**src/rtl/logic_unit_pkg.sv**
```systemverilog
// Shared types and constants for the logic-unit issuer: FSM states, opcodes
// and the packed command entry held in the command FIFO.
package logic_unit_pkg;

  typedef enum logic [1:0] {
    ST_IDLE,
    ST_SETTLE,
    ST_RESPOND
  } lu_state_e;

  localparam logic [2:0] LU_NOT_A = 3'b000;
  localparam logic [2:0] LU_NEG_B = 3'b001;
  localparam logic [2:0] LU_AND   = 3'b010;
  localparam logic [2:0] LU_XNOR  = 3'b011;
  localparam logic [2:0] LU_NAND  = 3'b100;
  localparam logic [2:0] LU_XOR   = 3'b101;
  localparam logic [2:0] LU_OR    = 3'b110;
  localparam logic [2:0] LU_NOR   = 3'b111;

  typedef struct packed {
    logic [2:0] sel;
    logic [1:0] a;
    logic [1:0] b;
    logic       chain;
  } lu_cmd_t;

endpackage

```
**src/rtl/lu_cmd_fifo.sv**
```systemverilog
// Synchronous command FIFO, DEPTH entries of lu_cmd_t; head entry is visible
// combinationally on rdata_o while the FIFO is non-empty.
module lu_cmd_fifo
  import logic_unit_pkg::*;
#(
  parameter int unsigned DEPTH = 4
) (
  input  logic    clk,
  input  logic    rst,
  input  logic    push_i,
  input  lu_cmd_t wdata_i,
  input  logic    pop_i,
  output lu_cmd_t rdata_o,
  output logic    full_o,
  output logic    empty_o
);

  localparam int unsigned AW = $clog2(DEPTH);

  lu_cmd_t         mem_q [DEPTH];
  logic [AW-1:0]   wr_ptr_q, wr_ptr_d;
  logic [AW-1:0]   rd_ptr_q, rd_ptr_d;
  logic [AW:0]     count_q,  count_d;
  logic            do_push, do_pop;

  assign full_o  = (count_q == (AW+1)'(DEPTH));
  assign empty_o = (count_q == '0);
  assign do_push = push_i && !full_o;
  assign do_pop  = pop_i && !empty_o;
  assign rdata_o = mem_q[rd_ptr_q];

  always_comb begin
    wr_ptr_d = wr_ptr_q;
    rd_ptr_d = rd_ptr_q;
    count_d  = count_q;
    if (do_push) wr_ptr_d = wr_ptr_q + 1'b1;
    if (do_pop)  rd_ptr_d = rd_ptr_q + 1'b1;
    case ({do_push, do_pop})
      2'b10:   count_d = count_q + 1'b1;
      2'b01:   count_d = count_q - 1'b1;
      default: count_d = count_q;
    endcase
  end

  always_ff @(posedge clk or posedge rst) begin
    if (rst) begin
      wr_ptr_q <= '0;
      rd_ptr_q <= '0;
      count_q  <= '0;
    end else begin
      wr_ptr_q <= wr_ptr_d;
      rd_ptr_q <= rd_ptr_d;
      count_q  <= count_d;
    end
  end

  // Storage needs no reset: entries are only read once the count covers them.
  always_ff @(posedge clk) begin
    if (do_push) mem_q[wr_ptr_q] <= wdata_i;
  end

endmodule

```
**src/rtl/logic_unit_issuer.sv**
```systemverilog
// Sequential front end for the 2-bit logic unit: queues commands, drives the
// unit one command at a time, samples its result after SETTLE cycles.
module logic_unit_issuer
  import logic_unit_pkg::*;
#(
  parameter int unsigned DEPTH  = 4,
  parameter int unsigned SETTLE = 1
) (
  input  logic       clk,
  input  logic       rst,
  input  logic       cmd_valid,
  output logic       cmd_ready,
  input  logic [2:0] cmd_sel,
  input  logic [1:0] cmd_a,
  input  logic [1:0] cmd_b,
  input  logic       cmd_chain,
  output logic [1:0] lu_a,
  output logic [1:0] lu_b,
  output logic [2:0] lu_sel,
  input  logic [1:0] lu_out,
  output logic       rsp_valid,
  input  logic       rsp_ready,
  output logic [1:0] rsp_data,
  output logic [2:0] rsp_sel,
  output logic [7:0] op_count
);

  localparam int unsigned CW = (SETTLE > 1) ? $clog2(SETTLE) : 1;

  lu_state_e   state_q,     state_d;
  logic [CW-1:0] cnt_q,     cnt_d;
  logic [1:0]  lu_a_q,      lu_a_d;
  logic [1:0]  lu_b_q,      lu_b_d;
  logic [2:0]  lu_sel_q,    lu_sel_d;
  logic        rsp_valid_q, rsp_valid_d;
  logic [1:0]  rsp_data_q,  rsp_data_d;
  logic [2:0]  rsp_sel_q,   rsp_sel_d;
  logic [7:0]  op_count_q,  op_count_d;
  logic [1:0]  last_res_q,  last_res_d;

  lu_cmd_t     push_entry, head;
  logic        fifo_full, fifo_empty, fifo_pop;

  assign push_entry = '{sel: cmd_sel, a: cmd_a, b: cmd_b, chain: cmd_chain};
  assign cmd_ready  = !fifo_full;

  lu_cmd_fifo #(.DEPTH(DEPTH)) u_fifo (
    .clk     (clk),
    .rst     (rst),
    .push_i  (cmd_valid),
    .wdata_i (push_entry),
    .pop_i   (fifo_pop),
    .rdata_o (head),
    .full_o  (fifo_full),
    .empty_o (fifo_empty)
  );

  always_comb begin
    state_d     = state_q;
    cnt_d       = cnt_q;
    lu_a_d      = lu_a_q;
    lu_b_d      = lu_b_q;
    lu_sel_d    = lu_sel_q;
    rsp_valid_d = rsp_valid_q;
    rsp_data_d  = rsp_data_q;
    rsp_sel_d   = rsp_sel_q;
    op_count_d  = op_count_q;
    last_res_d  = last_res_q;
    fifo_pop    = 1'b0;
    case (state_q)
      ST_IDLE: begin
        if (!fifo_empty) begin
          fifo_pop = 1'b1;
          lu_sel_d = head.sel;
          lu_b_d   = head.b;
          // Chain resolves against the last captured result, never a queued one.
          lu_a_d   = head.chain ? last_res_q : head.a;
          cnt_d    = CW'(SETTLE - 1);
          state_d  = ST_SETTLE;
        end
      end
      ST_SETTLE: begin
        if (cnt_q == '0) begin
          rsp_data_d  = lu_out;
          last_res_d  = lu_out;
          rsp_sel_d   = lu_sel_q;
          rsp_valid_d = 1'b1;
          state_d     = ST_RESPOND;
        end else begin
          cnt_d = cnt_q - 1'b1;
        end
      end
      ST_RESPOND: begin
        if (rsp_ready) begin
          rsp_valid_d = 1'b0;
          op_count_d  = op_count_q + 1'b1;
          state_d     = ST_IDLE;
        end
      end
      default: state_d = ST_IDLE;
    endcase
  end

  always_ff @(posedge clk or posedge rst) begin
    if (rst) begin
      state_q     <= ST_IDLE;
      cnt_q       <= '0;
      lu_a_q      <= '0;
      lu_b_q      <= '0;
      lu_sel_q    <= '0;
      rsp_valid_q <= 1'b0;
      rsp_data_q  <= '0;
      rsp_sel_q   <= '0;
      op_count_q  <= '0;
      last_res_q  <= '0;
    end else begin
      state_q     <= state_d;
      cnt_q       <= cnt_d;
      lu_a_q      <= lu_a_d;
      lu_b_q      <= lu_b_d;
      lu_sel_q    <= lu_sel_d;
      rsp_valid_q <= rsp_valid_d;
      rsp_data_q  <= rsp_data_d;
      rsp_sel_q   <= rsp_sel_d;
      op_count_q  <= op_count_d;
      last_res_q  <= last_res_d;
    end
  end

  assign lu_a      = lu_a_q;
  assign lu_b      = lu_b_q;
  assign lu_sel    = lu_sel_q;
  assign rsp_valid = rsp_valid_q;
  assign rsp_data  = rsp_data_q;
  assign rsp_sel   = rsp_sel_q;
  assign op_count  = op_count_q;

endmodule

```
**config.mk**
```make
export PLATFORM = asap7
export DESIGN_NAME = logic_unit_issuer
export DESIGN_NICKNAME = d
export VERILOG_FILES = /design/src/rtl/logic_unit_pkg.sv /design/src/rtl/lu_cmd_fifo.sv /design/src/rtl/logic_unit_issuer.sv
export SDC_FILE = /design/constraint.sdc
export NUM_CORES = 1
export LEC_CHECK = 0
export ABC_AREA = 1
export BUFFER_PORTS_ARGS = -buffer_cell BUFx2_ASAP7_75t_R
export CORE_ASPECT_RATIO = 1.75
export CORE_UTILIZATION = 59
export CORNER = BC
export DETAILED_ROUTE_END_ITERATION = 8
export PLACE_DENSITY_LB_ADDON = 0.2
export SLEW_MARGIN = 20
export SYNTH_ARGS = -nofsm -noshare
export SYNTH_HDL_FRONTEND = slang
export SYNTH_SLANG_ARGS = --single-unit
```
**constraint.sdc**
```tcl
# times in ps, capacitances in fF
create_clock -name clk -period 210 [get_ports clk]
set_input_delay 42 -clock clk [delete_from_list [all_inputs] [get_ports clk]]
set_output_delay 42 -clock clk [all_outputs]
set_load 1 [all_outputs]
```
==> metrics, run 1 <==
Slew HR 75.2%; Worst-path clk slew 14 ps; DIE HEIGHT 13.9 microns; maxcap violations 0; Netlist cell types 20; Slowest cell on crit path DFFASRHQNx1; CP Capture Type output port; pwr dens 46900 mW/mm^2; crit path kind reg -> out; Tightest Pin Transition 79.4 ps; number of CTS-inserted buffers 9; vias per cell 5.44; Max Clk Rate 4.97 GHz; CP Launch Type flop; dominant cells by area after synthesis DFFASRHQNx1, DFFHQNx1, OAI21x1; number of global-route vias before repair 2772; Yosys top cell by area DFFASRHQNx1; Mean Syn Cell Area 0.133 sq um; final hold violation count 0; Mapped Cells 358; Final Skew 2.58 ps; # clock sinks 62; Final min period 201 ps; fraction of layout cells with a size suffix above 1 22.4%; Final nets 446; largest net degree at the start of global routing 31; routed vias 2845; Tot GR Track Use 7.71%; H-Tree Depth 3; I/O pin count 36; first-pass GRT wire length 1200 microns; Initial Util 60.6%; drc violations 0; Yosys reg bits 62; status finished, final reports clean; final wirelength 700 microns; Hold Path Class in -> reg; grt total ovfl 0; Root Buffer BUFx4; Setup violations, final 0; CP Data Required Time 168 ps; sequential-to-total area share from yosys stat 43.6%; Clock Tree Buf Depth 2; Leak Pwr 0.0277 uW; Placement Rows 43; Top delay family on crit path flip-flops; # resized after CTS 0; slowest cell delay on critical path 57 ps; post-DR wirelength/cell 1.34 microns; Ys Warns 1; port bufs 35; Clock Latency Late Sink 45 ps; WP buf/inv 1; ys async rst share 48.4%; ANT cells 0; Detailed Place HPWL 547 microns; Setup TNS Final 0 ps; Synth-to-Final Area Change 16.2%; core area 78.4 sq um; TritonCTS clock tree done; Yosys top cell area share 23.9%; Post-Syn Area 47.5 sq um; WP data arrival 159 ps; First-pass DRT Iterations 2; Setup Fix Bufs, Post-CTS 0; GPL Wtd Cong 0.525; CTS Hold Bufs 0; Synth Flop Type DFFHQNx1; most instantiated cells after synthesis INVx1, NAND2x1, OAI21x1, NOR2x1, DFFHQNx1; Die W 8.78 microns; crit path cell chain AND2x2 -> NAND2x1 -> BUFx2; area of the die 122 sq um; Routed Antenna Nets 0; unrepaired setup endpoints after global routing no; Final Max Slew Viols 0; VDD IR-drop max 15.6 mV; dpl ws 29.8 ps; DR iter-0 viols 32; Period Utilization, post-route 95.9%; final worst slack 8.63 ps; Worst Path Max Fanout 5; most common cell in the netlist INVx1
-- power breakdown --
group / total, uW / internal [uW] / switching, uW
registers: 946 / 784 / 162
logic: 1310 / 542 / 771
clock network: 329 / 180 / 149
total: 2590 / 1510 / 1080
-- sequential cells by signal (all words and copies together), names as in the netlist --
name	count
u_fifo.mem_q	32
op_count	8
lu_sel	3
rsp_sel	3
u_fifo.count_q	3
last_res_q	2
lu_a	2
lu_b	2
state_q	2
u_fifo.rd_ptr_q	2
u_fifo.wr_ptr_q	2
rsp_valid	1
-- kinds of logic (layout without fill, tap and decap cells) --
kind of cell,count (synthesis),after routing,share of synthesized area (%)
compound gates,84,84,19.7
xor+xnor,11,11,3.71
buf+inv,86,136,9.79
flops,62,62,43.6
other cells,1,30,0.0921
simple gates,114,114,23.1
-- per-layer routing --
layer	share of wire, %	global-route usage, %	wire (microns)
M4	5.1	2.30	36
M3	55	16.8	382
M2	36	14.7	252
M7	0	0	0
M5	4.1	3.70	29
M6	0	0	0
-- layout make-up --
class / count / area [sq um]
Sequential cell: 62 / 20.7
Inverter: 75 / 3.28
Tap cell: 86 / 2.51
Clock buffer: 16 / 1.68
Tie cell: 30 / 1.31
Timing Repair Buffer: 45 / 3.60
Fill cell: 436 / 23.2
Multi-Input combinational cell: 209 / 22.1
-- placed cells by master, fill, tap and decap left out, types with 10 or more instances in the layout --
cell type / n
TIEHIx1: 30
OAI21x1: 49
AOI21x1: 14
NAND2x1: 49
DFFHQNx1: 32
BUFx2: 39
DFFASRHQNx1: 30
XOR2x2: 10
OA21x2: 12
INVx1: 75
NOR2x1: 46
-- metrics by stage --
| step | cells | area, sq um | total power [uW] | hold WS (ps) | utilization (%) |
|---|---|---|---|---|---|
| finish | 523 | 55.2 | 2590 | 9.75 | 70.4 |
| global route | 523 | 55.2 | 2690 | 7.59 | 70.4 |
| CTS | 523 | 55.2 | 2610 | 8.78 | 70.4 |
| detailed placement | 507 | 53.5 | 2280 | 38.7 | 68.3 |
| global placement | 507 | 53.5 | 2260 | 38.1 | 68.3 |
| floorplan | 387 | 48.8 | 2110 | 36.9 | - |
-- worst paths after layout --
kind	startpoint	end	slack, ps	depth (start not counted)
min in group asynchronous	rst	lu_b[1]	15	3
max reg2reg	u_fifo.count_q[1]	u_fifo.mem_q[2][7]	26	6
min	lu_out[1]	last_res_q[1]	10	2
max	u_fifo.count_q[0]	cmd_ready	9	3
max in group asynchronous	rst	u_fifo.count_q[1]	170	3
min reg2reg	lu_b[0]	lu_b[0]	39	1
No activity file was read; power rests on OpenSTA's default activity.
==> inputs of run 2 (changes only) <==
clock period = 209 ps   (was 210 ps; I/O delays follow)
==> metrics, run 2 (synthesized netlist as in run 1, its figures left out) <==
Internal 1520 uW; ANT cells 0; switching share of total power 41.6%; crit path cell chain AND2x2 -> NAND2x1 -> BUFx2; status finished, final reports clean; Setup violations, final 0; Total Power 2610 uW; final worst slack 7.97 ps; number of CTS-inserted buffers 9; slowest cell delay on critical path 57 ps; # resized after CTS 0; Hold EP last_res_q[1]; r2r startpoint u_fifo.count_q[1]; Largest register FFs 32; WP data arrival 159 ps; commonest non-fill, non-tap cells in the layout INVx1, NAND2x1, OAI21x1, NOR2x1, BUFx2; final hold violation count 0; Final min period 201 ps; Slew HR 75.3%; Tightest Pin Transition 79.0 ps; first-pass GRT wire length 1210 microns; Slowest cell on crit path DFFASRHQNx1; Leak Pwr 0.0277 uW; Setup Fix Bufs, Post-CTS 0; unrepaired setup endpoints after global routing no; dpl ws 29.4 ps; vias per cell 5.30; Worst Path Max Fanout 5; routed vias 2772; First-pass DRT Iterations 4; DIE HEIGHT 13.9 microns; area of the die 122 sq um; Final Max Slew Viols 0; CP Data Required Time 167 ps; largest net degree at the start of global routing 31; Clock Latency Late Sink 45 ps; Worst-path clk slew 15 ps; port bufs 35; Tot GR Track Use 7.78%; Root Buffer BUFx4; Setup TNS Final 0 ps; Largest Register u_fifo.mem_q; final wirelength 698 microns; Final Skew 2.11 ps; Worst Hold Launch lu_out[1]; Final nets 446; CTS Hold Bufs 0; fraction of layout cells with a size suffix above 1 22.4%; grt total ovfl 0; TritonCTS clock tree done; CP Launch Type flop; worst hold path depth 2; VDD IR-drop max 15.2 mV; drc violations 0; Hold Path Class in -> reg; # clock sinks 62; Period Utilization, post-route 96.2%; RR Endpoint u_fifo.mem_q[2][7]; core area 78.4 sq um; Initial Util 60.6%; number of global-route vias before repair 2794; H-Tree Depth 3; Final Util 70.5%; Detailed Place HPWL 541 microns; I/O pin count 36; Comb pwr share 50.5%; Routed Antenna Nets 0; P_sw 1090 uW; Clock Tree Buf Depth 2; Placement Rows 43; maxcap violations 0; Clk pwr share 13.1%; Synth-to-Final Area Change 16.3%; commonest non-fill, non-tap cell in the layout INVx1; Max Clk Rate 4.97 GHz; GPL Wtd Cong 0.525; post-DR wirelength/cell 1.33 microns; DR iter-0 viols 45; placed inst area 53.5 sq um; Die W 8.78 microns; crit path kind reg -> out; pwr dens 47200 mW/mm^2; CP Capture Type output port; final instance area 55.2 sq um; reg2reg path depth 6; Reg power frac 36.4%; Reg2Reg Setup Slack 27 ps
## run 2: cell type report
type	instances	area (sq um)
Clock buffer	16	1.74
Tap cell	86	2.51
Multi-Input combinational cell	209	22.1
Timing Repair Buffer	45	3.60
Tie cell	30	1.31
Fill cell	439	23.1
Inverter	75	3.28
Sequential cell	62	20.7
## run 2: worst max-delay path, delay by kind of cell, from the launching register on
kind / cells / cell delay (ps)
flops: 1 / 57
simple gates: 2 / 41
buf+inv: 1 / 15
## run 2: worst max path at each step
stage / endpoint / startpoint / cells after the start
floorplan: u_fifo.mem_q[1][6] / u_fifo.count_q[0] / 7
global placement: u_fifo.mem_q[2][2] / u_fifo.count_q[0] / 6
detailed placement: u_fifo.mem_q[2][1] / u_fifo.count_q[0] / 6
CTS: cmd_ready / u_fifo.count_q[0] / 3
global route: cmd_ready / u_fifo.count_q[0] / 3
finish: cmd_ready / u_fifo.count_q[0] / 3
## run 2: through the flow
stage	hold WS (ps)	std cells
2_1_floorplan	36.9	387
4_1_cts	7.93	523
5_1_grt	6.68	523
6_report	9.31	523
3_3_place_gp	38.1	507
3_5_place_dp	38.7	507
## run 2: power by group through the flow
stage	registers [uW]	logic, uW	clock network (uW)
3_5_place_dp	966	1330	0
3_3_place_gp	962	1310	0
5_1_grt	964	1390	357
4_1_cts	952	1330	345
6_report	950	1320	341
2_1_floorplan	947	1180	0
## run 2: metal layers
layer	track usage [%]	wire length, microns	vias to the layer above
M1	-	-	1197
M2	15.2	253	1480
M3	16.6	380	69
M4	1.93	30	26
M5	4.32	32	0
M6	0	0	0
M7	0	0	-
==> inputs of run 3 (changes only) <==
SYNTH_HIERARCHICAL = 1   (was not set)
SYNTH_MINIMUM_KEEP_SIZE = 0   (was not set)
==> metrics, run 3 <==
Total Power 2580 uW; DP Cell Count 446; drc violations 0; Clock Tree Buf Depth 2; CP Launch Point u_fifo/count_q[1]; most common cell in the netlist NAND2x1; most instantiated cells after synthesis NAND2x1, AO21x1, OA21x2, INVx1, DFFHQNx1; pwr dens 51000 mW/mm^2; final hold violation count 0; Worst Path Max Fanout 4; DR iter-0 viols 17; grt total ovfl 0; ys async rst share 48.4%; core area 71.1 sq um; unrepaired setup endpoints after global routing no; Mapped Cells 301; busiest grt layer M3; vias per cell 5.74; Final Max Slew Viols 0; Die W 8.46 microns; Final nets 389; # clock sinks 62; r2r startpoint u_fifo/count_q[1]; Setup violations, final 0; VDD IR-drop max 12.4 mV; CTS Hold Bufs 0; cell mode on critical path NOR2x1; area of the die 113 sq um; Tot GR Track Use 8.05%; I/O pin count 36; First-pass DRT Iterations 4; Leak Pwr 0.0259 uW; Max Clk Rate 5.01 GHz; M2 Use GR 14.7%; GRT M4 Usage 3.31%; Detailed Place HPWL 500 microns; Final Skew 2.92 ps; WP data arrival 234 ps; non-filler cells, final 462; Reg2Reg Setup Slack 9 ps; number of global-route vias before repair 2556; fill count 406; Worst-path clk slew 16 ps; DIE HEIGHT 13.3 microns; reg2reg path depth 8; TritonCTS clock tree done; status finished, final reports clean; CP Capture Type flop; slowest cell delay on critical path 50 ps; largest net degree at the start of global routing 24; Slowest cell on crit path DFFASRHQNx1; H-Tree Depth 3; fraction of layout cells with a size suffix above 1 32.6%; Final min period 200 ps; Post-Syn Area 43.1 sq um; post-DR wirelength/cell 1.43 microns; ANT cells 0; Synth-to-Final Area Change 17.1%; Root Buffer BUFx4; Synth Flop Type DFFHQNx1; dominant cells by area after synthesis DFFASRHQNx1, DFFHQNx1, NAND2x1; Ys Warns 33; Slew HR 53.9%; Yosys reg bits 62; commonest non-fill, non-tap cells in the layout NAND2x1, AO21x1, OA21x2, BUFx2, INVx1; Setup Fix Bufs, Post-CTS 0; sequential-to-total area share from yosys stat 48.0%; number of CTS-inserted buffers 9; Placement Rows 41; Period Utilization, post-route 95.6%; Largest register FFs 32; Tightest Pin Transition 147 ps; crit path cell chain NAND2x2 -> NOR2x1 -> OR3x1 -> INVx4 -> OAI21x1 -> BUFx3 -> NOR2x1 -> XOR2x2; Mean Syn Cell Area 0.143 sq um; Netlist cell types 26; CP Data Required Time 243 ps; Initial Util 60.6%; final wirelength 661 microns; Largest Register u_fifo/mem_q; grt M3 use 17.5%; routed vias 2651; crit path kind reg -> reg; Routed Antenna Nets 0; Yosys top cell by area DFFASRHQNx1; Final Util 71.0%; GPL Wtd Cong 0.550; commonest non-fill, non-tap cell in the layout NAND2x1; # resized after CTS 0; first-pass GRT wire length 1110 microns; maxcap violations 0; Hold Path Class in -> async; port bufs 35; CP Launch Type flop; Clock Latency Late Sink 46 ps; Yosys top cell area share 26.4%
==> run 3: layout make-up <==
class / count / area (sq um) / share of cell area, %
Clock buffer: 12 / 1.24 / 2.45
Clock inverter: 4 / 0.292 / 0.577
Inverter: 37 / 1.72 / 3.40
Multi-Input combinational cell: 190 / 19.4 / 38.4
Sequential cell: 62 / 20.7 / 41.0
Tap cell: 82 / 2.39 / 4.73
Tie cell: 30 / 1.31 / 2.60
Timing Repair Buffer: 45 / 3.48 / 6.90
==> run 3: layer usage <==
layer,routed length [microns],part of all wire (%)
M4,46,7.0
M5,23,3.5
M3,362,55
M2,229,35
M6,0,0
M7,0,0
==> run 3: worst max-delay path, delay by kind of cell (launching register included) <==
family,cells,cell delay [ps]
AND/OR/NAND/NOR,4,69
flip-flops,1,50
buffers and inverters,2,29
XOR/XNOR,1,24
AO/OA/AOI/OAI,1,14
==> run 3: metrics by stage <==
stage	setup TNS [ps]	hold slack [ps]	instance area (sq um)	setup slack (ps)
after floorplan	-51.0	39.2	44.4	-23.1
after global placement	0	42.3	49.0	18.0
after detailed placement	0	43.7	49.0	10.7
after CTS	0	2.15	50.5	9.43
after global routing	0	2.36	50.5	6.01
final	0	3.60	50.5	9.22
==> run 3: power by group <==
| part | total [uW] | internal (uW) | leakage [uW] | switching [uW] |
|---|---|---|---|---|
| clock | 307 | 144 | 0.00112 | 163 |
| sequential | 978 | 809 | 0.00808 | 170 |
| combinational | 1290 | 665 | 0.0167 | 626 |
| total | 2580 | 1620 | 0.0259 | 959 |
==> run 3: final timing paths <==
kind                                       to
setup / recovery           u_fifo/rd_ptr_q[1]
hold / removal             u_fifo/wr_ptr_q[0]
setup reg to reg           u_fifo/rd_ptr_q[1]
hold reg to reg                   op_count[5]
max in group asynchronous             lu_a[1]
min in group clk                  rsp_data[1]
==> run 3: kinds of logic after synthesis <==
group | synth area share (%)
xor+xnor | 4.09
other cells | 0.203
flops | 48.0
simple gates | 20.7
buf+inv | 6.86
compound gates | 20.1
